===== src/rtl/debounce_multi_pkg.sv =====
// Shared FSM encoding and width helpers for the multi-channel debouncer.
package debounce_pkg;

    typedef enum logic [1:0] {
        ST_ARMED,
        ST_QUALIFY,
        ST_LOCKED,
        ST_RELEASING
    } state_t;

    localparam int unsigned DEF_NUM_CH          = 5;
    localparam int unsigned DEF_DEBOUNCE_CYCLES = 1048576;
    localparam int unsigned DEF_RELEASE_CYCLES  = 1024;

    // The counter is shared by qualify and release, so it must hold the larger limit.
    function automatic int unsigned cnt_width(input int unsigned deb, input int unsigned rel);
        int unsigned m;
        m = (deb > rel) ? deb : rel;
        return $clog2(m + 1);
    endfunction

    function automatic int unsigned idx_width(input int unsigned n);
        return $clog2(n);
    endfunction

    function automatic int unsigned onehot_index(input logic [31:0] v);
        int unsigned idx;
        idx = 0;
        for (int unsigned i = 0; i < 32; i++) begin
            if (v[i]) idx = i;
        end
        return idx;
    endfunction

endpackage


===== src/rtl/debounce_multi_sync.sv =====
// Per-bit two-flop synchroniser for asynchronous channel levels.
module sync_2ff #(
    parameter int unsigned WIDTH = 1
) (
    input  logic             clk,
    input  logic             rst_n,
    input  logic [WIDTH-1:0] d,
    output logic [WIDTH-1:0] q
);

    logic [WIDTH-1:0] meta;

    always_ff @(posedge clk or negedge rst_n) begin
        if (!rst_n) begin
            meta <= '0;
            q    <= '0;
        end else begin
            meta <= d;
            q    <= meta;
        end
    end

endmodule


===== src/rtl/debounce_multi.sv =====
// Multi-channel press debouncer: one shared qualify/release counter, one press per press-release cycle.
module debounce_multi
    import debounce_pkg::*;
#(
    parameter int unsigned NUM_CH          = DEF_NUM_CH,
    parameter int unsigned DEBOUNCE_CYCLES = DEF_DEBOUNCE_CYCLES,
    parameter int unsigned RELEASE_CYCLES  = DEF_RELEASE_CYCLES
) (
    input  logic                           clk,
    input  logic                           rst_n,
    input  logic [NUM_CH-1:0]              raw_in,
    output logic [NUM_CH-1:0]              press_pulse,
    output logic [idx_width(NUM_CH)-1:0]   press_idx,
    output logic                           press_valid,
    output logic                           multi_err,
    output logic                           armed
);

    localparam int unsigned CNT_W = cnt_width(DEBOUNCE_CYCLES, RELEASE_CYCLES);
    localparam int unsigned IDX_W = idx_width(NUM_CH);
    localparam logic [CNT_W-1:0] QUAL_MAX = CNT_W'(DEBOUNCE_CYCLES);
    localparam logic [CNT_W-1:0] REL_LAST = CNT_W'(RELEASE_CYCLES - 1);

    logic [NUM_CH-1:0] s;
    logic [NUM_CH-1:0] s_prev;
    logic [CNT_W-1:0]  cnt;
    state_t            state;

    logic              s_zero;
    logic              s_single;
    logic [CNT_W-1:0]  qual_next;

    sync_2ff #(.WIDTH(NUM_CH)) u_sync (
        .clk   (clk),
        .rst_n (rst_n),
        .d     (raw_in),
        .q     (s)
    );

    always_comb begin
        s_zero   = (s == '0);
        s_single = ((s & (s - NUM_CH'(1))) == '0);
        qual_next = '0;
        if (!s_zero && (s == s_prev)) begin
            qual_next = (cnt == QUAL_MAX) ? QUAL_MAX : cnt + CNT_W'(1);
        end
    end

    // Firing is keyed on the counter's next value so the pulse lands on the same edge it saturates.
    always_ff @(posedge clk or negedge rst_n) begin
        if (!rst_n) begin
            state       <= ST_ARMED;
            cnt         <= '0;
            s_prev      <= '0;
            press_pulse <= '0;
            press_idx   <= '0;
            press_valid <= 1'b0;
            multi_err   <= 1'b0;
            armed       <= 1'b1;
        end else begin
            s_prev      <= s;
            press_pulse <= '0;
            press_idx   <= '0;
            press_valid <= 1'b0;
            multi_err   <= 1'b0;
            case (state)
                ST_ARMED: begin
                    cnt   <= qual_next;
                    armed <= 1'b1;
                    if (!s_zero) state <= ST_QUALIFY;
                end
                ST_QUALIFY: begin
                    armed <= 1'b1;
                    if (s_zero) begin
                        state <= ST_ARMED;
                        cnt   <= '0;
                    end else if (qual_next == QUAL_MAX) begin
                        state <= ST_LOCKED;
                        cnt   <= '0;
                        armed <= 1'b0;
                        if (s_single) begin
                            press_pulse <= s;
                            press_idx   <= IDX_W'(onehot_index(32'(s)));
                            press_valid <= 1'b1;
                        end else begin
                            multi_err <= 1'b1;
                        end
                    end else begin
                        cnt <= qual_next;
                    end
                end
                ST_LOCKED: begin
                    cnt   <= '0;
                    armed <= 1'b0;
                    if (s_zero) begin
                        if (RELEASE_CYCLES <= 1) begin
                            state <= ST_ARMED;
                            armed <= 1'b1;
                        end else begin
                            state <= ST_RELEASING;
                            cnt   <= CNT_W'(1);
                        end
                    end
                end
                ST_RELEASING: begin
                    armed <= 1'b0;
                    if (!s_zero) begin
                        state <= ST_LOCKED;
                        cnt   <= '0;
                    end else if (cnt == REL_LAST) begin
                        state <= ST_ARMED;
                        cnt   <= '0;
                        armed <= 1'b1;
                    end else begin
                        cnt <= cnt + CNT_W'(1);
                    end
                end
                default: begin
                    state <= ST_ARMED;
                    cnt   <= '0;
                    armed <= 1'b1;
                end
            endcase
        end
    end

endmodule


===== config.mk =====
export PLATFORM = ihp-sg13g2
export DESIGN_NAME = debounce_multi
export DESIGN_NICKNAME = d
export VERILOG_FILES = /design/src/rtl/debounce_multi_pkg.sv /design/src/rtl/debounce_multi_sync.sv /design/src/rtl/debounce_multi.sv
export SDC_FILE = /design/constraint.sdc
export NUM_CORES = 1
export LEC_CHECK = 0
export BUFFER_PORTS_ARGS = -buffer_cell sg13g2_buf_2
export CAP_MARGIN = 20
export CORE_ASPECT_RATIO = 1.5
export CORE_UTILIZATION = 31
export DETAILED_ROUTE_END_ITERATION = 10
export GPL_TIMING_DRIVEN = 0
export PLACE_DENSITY = 0.44
export SYNTH_ARGS = -nofsm -noshare
export SYNTH_HDL_FRONTEND = slang
export SYNTH_HIERARCHICAL = 1
export SYNTH_SLANG_ARGS = --single-unit

===== constraint.sdc =====
create_clock -name clk -period 1.7 [get_ports clk]
set_input_delay 0.425 -clock clk [delete_from_list [all_inputs] [get_ports clk]]
set_output_delay 0.425 -clock clk [all_outputs]
set_load 0.05 [all_outputs]

* After elaboration in Yosys (flattened, before gate mapping) *
Index checks and enable logic that the tools add are counted.

word-level totals
  output and inout bits = 11
  register bits after elaboration = 49
  logic and storage cells = 70
  input bits = 7

operators by class
  bitwise operators = 1
  reductions and logical operators = 6
  equal/unequal tests = 11
  add/subtract/negate cells = 2
  muxes and demuxes = 40

operators by type and width
  kind                                                                     number
  21-bit two-way mux                                                       6
  21-bit one-hot mux with 4 select lines                                   1
  21-bit equality test, second input constant                              2
  21-bit by 1-bit adder with 21-bit output, second input constant          1
  21-bit by 10-bit equality test with 1-bit output, second input constant  1
  3-bit two-way mux                                                        7
  5-bit two-way mux                                                        4
  1-bit two-way mux                                                        14
  2-bit two-way mux                                                        6
  5-bit logical NOT                                                        2
  2-bit one-hot mux with 4 select lines                                    1
  3-bit != test, second input constant                                     2
  5-bit AND                                                                1
  5-bit equality test                                                      1
  5-bit by 1-bit subtractor with 5-bit output, second input constant       1
  2-bit equality test, second input constant                               2
  2-bit != test, second input constant                                     2
  1-bit one-hot mux with 4 select lines                                    1
  4-bit AND reduction                                                      1
  2-bit by 1-bit equality test with 1-bit output, second input constant    1
  2-bit logical NOT                                                        1
  1-bit logical AND                                                        1
  1-bit logical NOT                                                        1

* Depth between registers and ports, before layout *
Gate-level depths: netlist of run 1.

  depth after elaboration = 8
  depth in mapped cells = 9
  depth with buffers taken out = 6

* Modules after synthesis *
The synthesis of run 1 kept the hierarchy.

modules (own cells, without submodules)
  module          area an instance (µm²)  seq. area each (µm²)  cells an instance  instances
  debounce_multi  3487.2                  1861.6                191                1
  sync_2ff        489.9                   489.9                 10                 1

* Worst setup path before layout of run 1 *
No wires, ideal clock.

  kind = flip-flop to flip-flop
  start point = register cnt[0]
  end point = register press_idx[0]
  path buffers = 3
  cell stages (with the launch flop) = 10
  arrival = 1400 ps
  setup slack = 182 ps
  data required time = 1582 ps
  cell sequence = dfrbpq_1 and4_1 buf_8 and3_1 buf_8 nand4_1 a221oi_1 and4_1 buf_8 and3_1

between the ends
  longest elaborated chain between the ends = 7
  elaborated cells between the ends (all ways) = 8
  those cells by class = add/sub: 1; eq/ne: 2; mux: 5

RTL lines
  item                                                                                     RTL line               source
  start, declared                                                                          debounce_multi.sv:26   logic [CNT_W-1:0] cnt;
  start signal, assigned                                                                   debounce_multi.sv:68   cnt <= qual_next;
  start signal, assigned                                                                   debounce_multi.sv:89   cnt <= qual_next;
  start signal, assigned                                                                   debounce_multi.sv:115  cnt <= cnt + CNT_W'(1);
  21-bit by 1-bit adder with 21-bit output / 21-bit equality test (equally long branches)  debounce_multi.sv:45   qual_next = (cnt == QUAL_MAX) ? QUAL_MAX : cnt + CNT_W'(1);
  21-bit two-way mux (*)                                                                   debounce_multi.sv:45
  21-bit two-way mux (*)                                                                   debounce_multi.sv:44   if (!s_zero && (s == s_prev)) begin
  21-bit equality test (*)                                                                 debounce_multi.sv:77   end else if (qual_next == QUAL_MAX) begin
  3-bit two-way mux (*)                                                                    debounce_multi.sv:77
  3-bit two-way mux (*)                                                                    debounce_multi.sv:74   if (s_zero) begin
  3-bit two-way mux (*)                                                                    debounce_multi.sv:66   case (state)
  end signal, assigned                                                                     debounce_multi.sv:83   press_idx <= IDX_W'(onehot_index(32'(s)));
  end, declared                                                                            debounce_multi.sv:13   output logic [idx_width(NUM_CH)-1:0] press_idx,

Mark *: on every way between the ends. The rest lies on a longest branch, timed or not.
A chain may end at the register's enable or synchronous reset.

* Worst setup path in the final report of run 1 *
  start point = register cnt[8]
  end point = register press_idx[0]

The elaborated chain is that of the path after synthesis.

==> results of run 1 <==
## repair_timing
| item | 4_1_cts | 5_1_grt |
|---|---|---|
| pin swaps | 1 | 6 |
| endpoints found under the setup margin | 19 | 20 |
| gates cloned | 0 | 0 |
| resized for setup | 5 | 9 |
| setup buffers | 2 | 14 |
## critical path: cells and delay by family (launching register included)
kind                   cells  cell delay, ns
AO/OA/AOI/OAI              1            0.19
buffers and inverters      3            0.30
flip-flops                 1            0.22
AND/OR/NAND/NOR            5            0.80
## final timing paths
| path | from | endpoint | depth (start not counted) |
|---|---|---|---|
| worst max-delay path | cnt[8]$_DFF_PN0_ | press_idx[0]$_DFF_PN0_ | 9 |
| worst min-delay path | u_sync/meta[4]$_DFF_PN0_ | u_sync/q[4]$_DFF_PN0_ | 0 |
| worst max register to register | cnt[8]$_DFF_PN0_ | press_idx[0]$_DFF_PN0_ | 9 |
| worst min register to register | u_sync/meta[4]$_DFF_PN0_ | u_sync/q[4]$_DFF_PN0_ | 0 |
| max in group asynchronous | rst_n | u_sync/meta[4]$_DFF_PN0_ | 4 |
| min in group asynchronous | rst_n | cnt[7]$_DFF_PN0_ | 2 |
## power groups by stage
stage / registers (mW) / logic (mW) / clock network [mW]
floorplan: 1.55 / 0.0169 / 0
global placement: 1.55 / 0.0393 / 0
detailed placement: 1.55 / 0.0473 / 0
CTS: 1.53 / 0.0491 / 0.459
global route: 1.53 / 0.0565 / 0.499
finish: 1.53 / 0.0496 / 0.439
## state kept, by name, indices dropped and copies added, names as in the netlist, 2 cells and up
name,cells
s_prev,5
press_idx,3
cnt,21
press_pulse,4
u_sync/q,5
state,2
u_sync/meta,5
## cell usage after synthesis (all sizes together)
cell / n / area share, %
nand3: 8 / 1.8
o21ai: 5 / 1.1
buf: 6 / 3.3
dfrbpq: 48 / 59
nand2: 13 / 2.4
a21o: 5 / 1.6
nand2b: 2 / 0.46
nor3: 6 / 1.4
a22oi: 2 / 0.55
or2: 2 / 0.46
a21oi: 6 / 1.4
nor2: 26 / 4.7
xor2: 14 / 5.1
and3: 8 / 2.6
and4: 5 / 1.9
a221oi: 1 / 0.36
nand4: 10 / 2.7
and2: 8 / 1.9
nor4: 5 / 1.4
nand3b: 1 / 0.32
nor2b: 1 / 0.23
xnor2: 10 / 3.6
mux2: 1 / 0.46
inv: 8 / 1.1
## routing by layer
metal	wire length (um)	part of all wire, %
Metal3	2510	39
Metal2	3920	61
Metal5	0	0
Metal4	48	0.74
## cell families (layout without fill, tap and decap cells)
logic type	Yosys count	count (layout)	share of synthesized area, %
xor gates and xnor gates	24	24	8.76
AOI/OAI and AO/OA	19	19	5.02
buffers and inverters	14	67	4.38
muxes	1	1	0.456
DFF	48	48	59.1
and+or+nand+nor	95	95	22.3
## final cells by class
| type | instances | area [um2] | share of cell area [%] |
|---|---|---|---|
| repair buffers | 44 | 359 | 7.97 |
| plain buffers | 6 | 131 | 2.90 |
| flip-flops and latches | 48 | 2360 | 52.4 |
| clock buffers | 9 | 131 | 2.90 |
| multi-input cells | 139 | 1480 | 32.9 |
| inverters | 8 | 43.5 | 0.966 |
## per-stage QoR
stage | cell area [um2] | power, mW | TNS (ns)
after global placement | 4130 | 1.59 | -1.80
after CTS | 4380 | 2.04 | 0
after global routing | 4510 | 2.09 | -0.0359
final | 4510 | 2.02 | 0
after detailed placement | 4210 | 1.60 | -2.98
after floorplan | 3980 | 1.57 | 0
==> out/metrics.sh, run 1 <==
FANOUT_VIOLATIONS=0
TIMING.MAX_SLEW.REL_SLACK_PCT=89.9
LAYOUT.FILLER_CELLS=826
POWERDENSITY_mW_PER_MM2=449
PLACEMENT_ROWS=36
CELL_AREA_AFTER_TECHNOLOGY_MAPPING_MM2=0.00398
GRT_SETUP_UNREPAIRED='yes'
CELLLEAKAGEPOWER_nW=516
DRTITER0DRC=133
FIN_WS_NS=0.0733
SHARE_SEQ_OF_TOTAL_POWER_PCT=75.8
ANTENNADIODECOUNT=0
MAXIMUM_NUMBER_OF_PINS_ON_ONE_NET_BEFORE_GLOBAL_ROUTE_REPAIR=9
LAYOUT-AREA-OVERHEAD-VS-SYNTH_PCT=13.4
CORE_AREA_MM2=0.0125
YOSYSSEQAREASHARE_PCT=59.1
DETAIL_ROUTE.DRC_VIOLATIONS=0
TIMING.FINAL.HOLD_VIOLATIONS=0
MAX_STAGE_DELAY_NS=0.23
NUMBER_OF_GLOBAL_ROUTE_VIAS_BEFORE_REPAIR=1565
CTS_TREE='done'
START_UTIL_PCT=31.7
POWER.SWITCHING_FRACTION_PCT=14.0
DRT.ANTENNA.VIOLATING_NETS=0
PORT_BUF_INSERTS=17
GP_ROUTABILITY_CONGESTION=0.454
CRITICAL_PATH.SLOWEST_CELL='sg13g2_and4_2'
WHS_NS=0.195
HPWLAFTERDP_UM=4500
CTSHOLDBUFFERS=0
PLACEDCELLCOUNT=229
FIRST_PASS_GRT_WIRE_LENGTH_UM=10000
PLACE_WS_NS=-0.321
TIMING.CRITICAL_PATH.FANOUT_MAX=7
P_INT_mW=1.74
FINAL_NETS=263
ROUTED_WIRE_LENGTH_PER_INSTANCE_UM=25.5
USE_METAL4_PCT=0
TOTAL_GRT_OVERFLOW=0
SYNTH.YOSYS.WARNINGS=4
CP-END-KIND='register'
P_SW_mW=0.284
DRV_SLEW=0
CRITICAL_PATH_CLASS='reg2reg'
WORST_EP_REQUIRED_TIME_NS=1.82
NWELLTAPS=0
YOSYS_REGISTER_BITS=48
POWER_FRAC_CLOCK_PCT=21.7
CTS-ROOT-BUF='sg13g2_buf_4'
REG2REG_SETUP_SLACK_NS=0.07
LAYOUT.CELLS.MOST_COMMON_LIST='sg13g2_dfrbpq_1 (42), sg13g2_nor2_1 (26), sg13g2_buf_1 (24)'
COMB_POWER_SHARE_PCT=2.5
MOSTFREQUENTLAYOUTCELL='sg13g2_dfrbpq_1'
TIMING.FINAL.CRIT_PERIOD_NS=1.63
WORST_IR_DROP_VDD_mV=3.51
FMAXACHIEVABLE_MHz=615
DRT-PASS1-ITER-COUNT=4
DIE_H_UM=174
TOTAL_CLOCK_BUFFERS_CREATED_BY_CTS=9
GLOBAL_ROUTE.USAGE.TOTAL_PCT=4.24
DIEWIDTH_UM=127
CRIT_CHAIN='and4_2 -> and3_1 -> buf_8 -> nand4_1 -> a221oi_1 -> buf_2 -> and4_1 -> buf_8 -> and3_1'
FINAL-INSTANCE-COUNT-EXCL-FILL=254
CTS_NUM_SINKS=48
GRTUSAGEMETAL3_PCT=6.07
TIGHTESTPINTRANSITION_NS=0.253
WORSTSETUPSTARTPOINTTYPE='register'
POST_SYNTH.CELL_AREA_AVG_UM2=19.8
CLOCK_LATENCY_NS=0.23
DRT_WL_TOTAL_UM=6480
FINALSETUPVIOLATIONS=0
FINISH.UTILIZATION_PCT=36.0
FLOORPLAN.IO_PINS=18
RUN_STATUS='finished clean'
MIN-DELAY-PATH-CLASS='reg2reg'
CLK_PATH_BUF_DEPTH=2
NETLIST_INSTANCES=201
LAYOUT_WORST_PATH_CYCLE_SHARE_PCT=95.7
FINAL_LAYOUT_SIZE_SUFFIX_GT1_SHARE_PCT=20.1
INITIAL_ANTENNA_VIOLATION_COUNT=0
HTREE_NUM_LEVELS=3
VIA_COUNT=1538
WORST_CLOCK_SKEW_NS=0.00449
FP.DIEAREA_MM2=0.0221
CRITPATHARRIVALTIME_NS=1.74
METAL2_USAGE_PCT=11.4
CLKTRANSATPATHREGS_NS=0.05
GRT_MOST_USED_LAYER='Metal2'
NUMBER_OF_DIFFERENT_LIBRARY_CELLS_IN_THE_POST_SYNTHESIS_NETLIST=29
MAX_CAP_VIOLATIONS=0
POSTSYNTHNETCOUNT=208
VIA_PER_INST=6.06
Power figures use the tool's default switching activity.
==> inputs of run 2 (changes only) <==
Settings changed: SYNTH_HIERARCHICAL 1 to unset.
==> run 2 against run 1 <==
  * Final cell count is 3.5% lower
  * Register-to-register slack improved by 0.08 ns
  * Critical path type unchanged
  * Flip-flop and latch count did not move
  * Largest cell class unchanged
  * Core utilization is 0.37 points lower
  * Routed wire length up 0.35%
  * Via count is 2.5% lower
  * Clock skew about the same
  * Clock-buffer cell count stayed put
==> out/metrics.sh, run 2 <==
DIE_H_UM=173  # -0.47%
MAXIMUM_NUMBER_OF_PINS_ON_ONE_NET_BEFORE_GLOBAL_ROUTE_REPAIR=9  # unchanged
TIMING.FINAL.HOLD_VIOLATIONS=0  # unchanged
WORST_IR_DROP_VDD_mV=4.37  # +25%
DETAILROUTE.WIRELENGTH.METAL4_UM=101  # +110%
GP_ROUTABILITY_CONGESTION=0.443  # -2.5%
PORT_BUF_INSERTS=17  # unchanged
WORSTREG2REGEND='press_idx[1]$_DFF_PN0_'
METAL3_LENGTH_UM=2330  # -7.1%
NUMBER_OF_DIFFERENT_LIBRARY_CELLS_IN_THE_POST_SYNTHESIS_NETLIST=32  # +10%
P_INT_mW=1.74  # about the same
DRT.ANTENNA.VIOLATING_NETS=0  # unchanged
FMAXACHIEVABLE_MHz=646  # +5.1%
START_UTIL_PCT=31.7  # -0.046 points
CLK_PATH_BUF_DEPTH=2  # unchanged
WORST_EP_REQUIRED_TIME_NS=1.81  # about the same
YOSYSSEQAREASHARE_PCT=59.8  # +0.71 points
CORE_AREA_MM2=0.0124  # -1.0%
TNS_NS=0  # unchanged
TOTAL_POWER_mW=2.02  # about the same
CP-END-KIND='register'
LARGEST_REGISTER='cnt'
TOTAL_CLOCK_BUFFERS_CREATED_BY_CTS=9  # unchanged
CTSHOLDBUFFERS=0  # unchanged
VIA_PER_INST=6.12  # +1.0%
INITIAL_ANTENNA_VIOLATION_COUNT=0  # unchanged
START_POINT_OF_THE_WORST_HOLD_PATH='u_sync.meta[0]$_DFF_PN0_'
POWER_FRAC_CLOCK_PCT=21.4  # -0.3 points
ROUTED_WIRE_LENGTH_PER_INSTANCE_UM=26.5  # +4.0%
DRT-PASS1-ITER-COUNT=4  # unchanged
NWELLTAPS=0  # unchanged
TIMING.CRITICAL_PATH.FANOUT_MAX=8  # +1
POST_SYNTH.CELL_AREA_AVG_UM2=19.9  # +0.82%
MAX_STAGE_DELAY_NS=0.24  # about the same
NETLIST_INSTANCES=197  # -2.0%
SYNTH.YOSYS.WARNINGS=1  # -3
SHARE_SEQ_OF_TOTAL_POWER_PCT=75.9  # about the same
CELL_FAMILY_WITH_THE_LARGEST_SHARE_OF_CRITICAL_PATH_DELAY='simple AND/OR/NAND/NOR gates'
LAYOUT-AREA-OVERHEAD-VS-SYNTH_PCT=12.4
CTS-ROOT-BUF='sg13g2_buf_4'
ANTENNADIODECOUNT=0  # unchanged
YS_TOP_CELLS_BY_AREA='sg13g2_dfrbpq_1 (60%), sg13g2_nor2_1 (4.4%), sg13g2_xnor2_1 (4.4%)'
CTS_TREE='done'
WORSTSETUPSTARTPOINTTYPE='register'
FLOORPLAN.IO_PINS=18  # unchanged
LARGEST_REG_FLOPS=21  # unchanged
FIRST_PASS_GRT_WIRE_LENGTH_UM=10400  # +4.2%
YS_DOMINANT_REG_CELL='sg13g2_dfrbpq_1'
CELL_AREA_AFTER_TECHNOLOGY_MAPPING_MM2=0.00393  # -1.2%
TOTAL_GRT_OVERFLOW=0  # unchanged
VIA_COUNT=1499  # -2.5%
WL_METAL2_UM=4070  # +3.8%
CRITICAL_PATH_CLASS='reg2reg'
HOLD_END='u_sync.q[0]$_DFF_PN0_'
GRT_SETUP_UNREPAIRED='no'
GLOBAL_ROUTE.USAGE.TOTAL_PCT=4.45  # +0.22 points
NUMBER_OF_GLOBAL_ROUTE_VIAS_BEFORE_REPAIR=1526  # -2.5%
TIMING.FINAL.CRIT_PERIOD_NS=1.55  # -0.0783 ns
CRITICAL_PATH.SLOWEST_CELL='sg13g2_dfrbpq_2'
FANOUT_VIOLATIONS=0  # unchanged
MIN-DELAY-PATH-CLASS='reg2reg'
DRV_SLEW=0  # unchanged
POST-SYNTH-TOP-AREA-FRACTION_PCT=59.8  # +0.71 points
CRIT_CHAIN='and4_2 -> and3_1 -> buf_8 -> nand4_1 -> a221oi_1 -> buf_1 -> buf_1 -> buf_1 -> buf_1 -> and4_1'
DRT_WL_TOTAL_UM=6500  # +0.35%
POWERDENSITY_mW_PER_MM2=458  # +2.1%
HTREE_NUM_LEVELS=3  # unchanged
LAYOUT_WORST_PATH_CYCLE_SHARE_PCT=91.1  # -4.6 points
POSTSYNTHNETCOUNT=204  # -1.9%
COMB_POWER_SHARE_PCT=2.7  # +0.2 points
WHS_NS=0.194  # -0.00148 ns
FP.DIEAREA_MM2=0.0219  # -0.90%
YOSYS-TOP-CELLS-COUNT='sg13g2_dfrbpq_1 (48), sg13g2_nor2_1 (24), sg13g2_xnor2_1 (12), sg13g2_xor2_1 (12), sg13g2_nand2_1 (11)'
CRITICAL-PATH-TOP-CELL-BY-COUNT='sg13g2_buf_1'
HOLD-PATH-CELL-COUNT=0  # unchanged
SYNTH.MOST_COMMON_CELL='sg13g2_dfrbpq_1'
MAX_CAP_VIOLATIONS=0  # unchanged
HPWLAFTERDP_UM=4850  # +7.7%
TIMING.MAX_SLEW.REL_SLACK_PCT=85.7  # -4.2 points
CELLLEAKAGEPOWER_nW=514  # -0.26%
REGTOREGSTARTPOINT='cnt[0]$_DFF_PN0_'
POST_DP_CELL_AREA_MM2=0.00417  # -0.95%
PLACEDCELLCOUNT=226  # -1.3%
CLKTRANSATPATHREGS_NS=0.05  # about the same
PLACEMENT_ROWS=36  # unchanged
TIGHTESTPINTRANSITION_NS=0.360  # +0.106 ns
LARGEST_AREA_CONTRIBUTOR_IN_THE_NETLIST='sg13g2_dfrbpq_1'
DETAIL_ROUTE.DRC_VIOLATIONS=0  # unchanged
DRTITER0DRC=71  # -47%
REG2REG_SETUP_SLACK_NS=0.15  # +0.08 ns
RUN_STATUS='finished clean'
FINAL-INSTANCE-COUNT-EXCL-FILL=245  # -3.5%
FINALSETUPVIOLATIONS=0  # unchanged
FIN_AREA_MM2=0.00442  # -2.1%
FINAL_NETS=254  # -3.4%
P_SW_mW=0.283  # -0.19%
FF2FF_PATH_DEPTH=10  # +1
CLOCK_LATENCY_NS=0.23  # about the same
LAYOUT.CELLS.MOST_COMMON_LIST='sg13g2_dfrbpq_1 (43), sg13g2_nor2_1 (23), sg13g2_buf_2 (22)'
POWER.SWITCHING_FRACTION_PCT=14.0  # -0.032 points
FINAL_LAYOUT_SIZE_SUFFIX_GT1_SHARE_PCT=19.2  # -0.90 points
DIEWIDTH_UM=127  # -0.43%
YOSYS_REGISTER_BITS=48  # unchanged
TOP_LAYER_USED='Metal4'
TIMING.CRITICAL_PATH.DEPTH=10  # +1
CTS_NUM_SINKS=48  # unchanged
CRITPATHARRIVALTIME_NS=1.66  # -0.08 ns
WORST_CLOCK_SKEW_NS=0.00495  # +0.000457 ns
MOSTFREQUENTLAYOUTCELL='sg13g2_dfrbpq_1'
CRITICAL_PATH.N_BUFFERS_INVERTERS=5  # +2
## run 2: cell types whose count changed after synthesis, moves of 3 or more
cell,delta
sg13g2_a221oi_1,+3
sg13g2_and3_1,+3
sg13g2_nand4_1,-3
sg13g2_nor3_1,-3
sg13g2_or3_1,+3
sg13g2_or4_1,+3
## run 2: power by group through the flow
stage               Sequential (mW)  Combinational [mW]  Clock (mW)
floorplan                      1.55              0.0190           0
global placement               1.56              0.0443           0
detailed placement             1.55              0.0517           0
CTS                            1.53              0.0530       0.456
global route                   1.53              0.0612       0.497
finish                         1.54              0.0540       0.434
## run 2: timing repair
item                       in CTS  in global routing
gates resized for setup         3                  9
pin swaps                       3                  4
setup endpoints to repair      17                 18
hold endpoints to repair        0                  0
setup buffers                   7                  3
## run 2: metrics by stage
stage	util [%]	setup WS [ns]
3_5_place_dp	33.6	-0.148
4_1_cts	35.1	0.00553
5_1_grt	35.6	0.00624
6_report	35.6	0.152
2_1_floorplan	-	0.317
3_3_place_gp	32.9	0.0696
## run 2: logic make-up after synthesis
family          after synthesis  synth area share (%)
compound gates               22                  6.19
xor+xnor                     24                  8.86
buf+inv                      12                  2.31
flops                        48                  59.8
simple gates                 91                  22.8
## run 2: final cells by class
type	instances	area [um2]
multi-input cells	137	1510
fillers	812	7990
repair buffers	39	328
clock buffers	9	131
inverters	8	43.5
plain buffers	4	47.2
flip-flops and latches	48	2360
## run 2: routing by layer
metal   vias up  track usage (%)
Metal1      825                -
Metal2      654             12.7
Metal3       20             5.74
Metal4        0           0.0625
Metal5        -                0
## run 2: how the worst max path moves through the flow
| stage | slack (ns) | startpoint | to |
|---|---|---|---|
| CTS | 0.006 | cnt[3]$_DFF_PN0_ | press_idx[0]$_DFF_PN0_ |
| detailed placement | -0.15 | u_sync.q[2]$_DFF_PN0_ | cnt[13]$_DFF_PN0_ |
| floorplan | 0.32 | cnt[0]$_DFF_PN0_ | press_idx[0]$_DFF_PN0_ |
| global route | 0.006 | u_sync.q[2]$_DFF_PN0_ | cnt[13]$_DFF_PN0_ |
| global placement | 0.07 | u_sync.q[4]$_DFF_PN0_ | cnt[16]$_DFF_PN0_ |
| finish | 0.15 | cnt[0]$_DFF_PN0_ | press_idx[1]$_DFF_PN0_ |
==> inputs of run 3 (changes only) <==
Settings changed: CORE_ASPECT_RATIO 1.5 to 1.25, CTS_BUF_LIST set to sg13g2_buf_2, SKIP_CTS_REPAIR_TIMING set to 1.
==> run 3 against run 2 <==
  * Via count shrank 0.40%
  * Critical path type unchanged
  * Total power shrank 5.9%
  * Die area shrank 0.52%
  * Largest cell class unchanged
  * First-iteration DRC count shrank 5.6%
  * Highest routed layer unchanged
  * Critical path depth shrank 2
==> out/metrics.sh, run 3 (synthesis gave the netlist of run 2 again) <==
RUN_STATUS='finished clean'
CLOCK_LATENCY_NS=0.27  # +0.04 ns
TIMING.FINAL.CRIT_PERIOD_NS=1.57  # +0.0232 ns
MIN-DELAY-PATH-CLASS='reg2reg'
GLOBAL_ROUTE.USAGE.TOTAL_PCT=4.13  # -0.33 points
FANOUT_VIOLATIONS=0  # unchanged
TIMING.MAX_SLEW.REL_SLACK_PCT=85.9  # +0.20 points
TNS_NS=0  # unchanged
WORST_IR_DROP_VDD_mV=2.26  # -48%
NUMBER_OF_GLOBAL_ROUTE_VIAS_BEFORE_REPAIR=1523  # -0.20%
FMAXACHIEVABLE_MHz=636  # -1.5%
POWER.SWITCHING_FRACTION_PCT=13.9  # -0.12 points
FINAL_LAYOUT_SIZE_SUFFIX_GT1_SHARE_PCT=17.5  # -1.7 points
TOTAL_GRT_OVERFLOW=0  # unchanged
CTS-ROOT-BUF='sg13g2_buf_2'
DRT.ANTENNA.VIOLATING_NETS=0  # unchanged
MAX_CAP_VIOLATIONS=0  # unchanged
LARGEST_REGISTER='cnt'
TOTAL_POWER_mW=1.90  # -5.9%
FINAL_NETS=249  # -2.0%
CP-END-KIND='register'
START_UTIL_PCT=32.4  # +0.72 points
HPWLAFTERDP_UM=4520  # -6.9%
DIEWIDTH_UM=136  # +6.9%
PLACEDCELLCOUNT=226  # unchanged
PLACEMENT_ROWS=32  # -11%
LAYOUT.CELLS.MOST_COMMON_LIST='sg13g2_dfrbpq_1 (46), sg13g2_buf_2 (31), sg13g2_nor2_1 (23)'
CORE_AREA_MM2=0.0121  # -2.2%
INITIAL_ANTENNA_VIOLATION_COUNT=0  # unchanged
P_INT_mW=1.64  # -5.8%
GP_ROUTABILITY_CONGESTION=0.445  # +0.34%
FINISH.UTILIZATION_PCT=35.6  # about the same
FP.DIEAREA_MM2=0.0218  # -0.52%
WORST_EP_REQUIRED_TIME_NS=1.85  # +0.04 ns
DETAILROUTE.WIRELENGTH.METAL4_UM=15  # -85%
CLK_PATH_BUF_DEPTH=2  # unchanged
LAYOUT-AREA-OVERHEAD-VS-SYNTH_PCT=9.88
POWERDENSITY_mW_PER_MM2=441  # -3.8%
DRT-PASS1-ITER-COUNT=4  # unchanged
TIMING.CRITICAL_PATH.FANOUT_MAX=8  # unchanged
COMB_POWER_SHARE_PCT=2.6  # about the same
WORST_CLOCK_SKEW_NS=0.0116  # +0.00662 ns
CRITICAL_PATH_CLASS='reg2reg'
TIGHTESTPINTRANSITION_NS=0.355  # -0.00512 ns
GRT_SETUP_UNREPAIRED='no'
DIE_H_UM=161  # -6.9%
MOSTFREQUENTLAYOUTCELL='sg13g2_dfrbpq_1'
WL_METAL2_UM=3640  # -11%
ANTENNADIODECOUNT=0  # unchanged
CLKTRANSATPATHREGS_NS=0.07  # +0.02 ns
TIMING.FINAL.HOLD_VIOLATIONS=0  # unchanged
NWELLTAPS=0  # unchanged
FLOORPLAN.IO_PINS=18  # unchanged
P_SW_mW=0.264  # -6.7%
LAYOUT_WORST_PATH_CYCLE_SHARE_PCT=92.4  # +1.4 points
DETAIL_ROUTE.DRC_VIOLATIONS=0  # unchanged
CTS_NUM_SINKS=48  # unchanged
CTS_TREE='done'
HTREE_NUM_LEVELS=3  # unchanged
LARGEST_REG_FLOPS=21  # unchanged
METAL3_LENGTH_UM=2430  # +4.2%
TOTAL_CLOCK_BUFFERS_CREATED_BY_CTS=9  # unchanged
WORSTSETUPSTARTPOINTTYPE='register'
POWER_FRAC_CLOCK_PCT=17.2  # -4.2 points
DRT_WL_TOTAL_UM=6090  # -6.4%
SHARE_SEQ_OF_TOTAL_POWER_PCT=80.2  # +4.3 points
CRITPATHARRIVALTIME_NS=1.72  # +0.06 ns
FINAL-INSTANCE-COUNT-EXCL-FILL=240  # -2.0%
MAXIMUM_NUMBER_OF_PINS_ON_ONE_NET_BEFORE_GLOBAL_ROUTE_REPAIR=9  # unchanged
DRTITER0DRC=67  # -5.6%
CELLLEAKAGEPOWER_nW=503  # -2.2%
VIA_COUNT=1493  # -0.40%
FINALSETUPVIOLATIONS=0  # unchanged
FIRST_PASS_GRT_WIRE_LENGTH_UM=9820  # -5.9%
DRV_SLEW=0  # unchanged
PORT_BUF_INSERTS=17  # unchanged
VIA_PER_INST=6.22  # +1.7%
ROUTED_WIRE_LENGTH_PER_INSTANCE_UM=25.4  # -4.5%
## run 3: changes by cell type in the layout (fill, tap and decap cells not counted), sizes merged
| cell | change |
|---|---|
| buf | -5 |
## run 3: worst max-delay path, stage by stage (launching register included)
cell             delay [ns]
sg13g2_dfrbpq_1        0.23
sg13g2_and4_2          0.25
sg13g2_and3_1          0.15
sg13g2_buf_8           0.09
sg13g2_nand4_1         0.13
sg13g2_a221oi_1        0.20
sg13g2_buf_2           0.14
sg13g2_buf_2           0.12
sg13g2_and4_1          0.15
## run 3: per-stage QoR
step / hold slack (ns) / area (um2) / setup WS, ns
2_1_floorplan: 0.184 / 3930 / 0.317
3_3_place_gp: 0.184 / 4080 / 0.0734
3_5_place_dp: 0.184 / 4170 / -0.0856
4_1_cts: 0.203 / 4250 / -0.112
5_1_grt: 0.191 / 4320 / 0.00555
6_report: 0.201 / 4320 / 0.128
## run 3: cell type report
cell class / instances / area, um2
fill: 778 / 7820
sequential: 48 / 2360
multi-input combinational: 137 / 1500
timing repair buffer: 34 / 292
clock buffer: 9 / 81.6
buffer: 4 / 47.2
inverter: 8 / 43.5
## run 3: routing by layer
layer   up-vias  share of wire (%)  GRT usage (%)
Metal1      812                  -              -
Metal2      673                 60           10.9
Metal3        8                 40           6.05
Metal4        0               0.25              0
Metal5        -                  0              0
## run 3: final timing paths
kind / startpoint / end / slack, ns / cells after the start
setup / recovery: cnt[3]$_DFF_PN0_ / press_idx[0]$_DFF_PN0_ / 0.13 / 8
hold / removal: u_sync.meta[1]$_DFF_PN0_ / u_sync.q[1]$_DFF_PN0_ / 0.20 / 0
setup reg to reg: cnt[3]$_DFF_PN0_ / press_idx[0]$_DFF_PN0_ / 0.13 / 8
hold reg to reg: u_sync.meta[1]$_DFF_PN0_ / u_sync.q[1]$_DFF_PN0_ / 0.20 / 0
max in group asynchronous: rst_n / press_valid$_DFF_PN0_ / 0.57 / 5
min in group asynchronous: rst_n / cnt[6]$_DFF_PN0_ / 0.47 / 2
## run 3: power by group through the flow
| stage | combinational, mW | clock (mW) | sequential (mW) |
|---|---|---|---|
| 6_report | 0.0490 | 0.328 | 1.53 |
| 4_1_cts | 0.0499 | 0.343 | 1.52 |
| 3_5_place_dp | 0.0497 | 0 | 1.55 |
| 3_3_place_gp | 0.0423 | 0 | 1.56 |
| 5_1_grt | 0.0566 | 0.389 | 1.52 |
| 2_1_floorplan | 0.0190 | 0 | 1.55 |
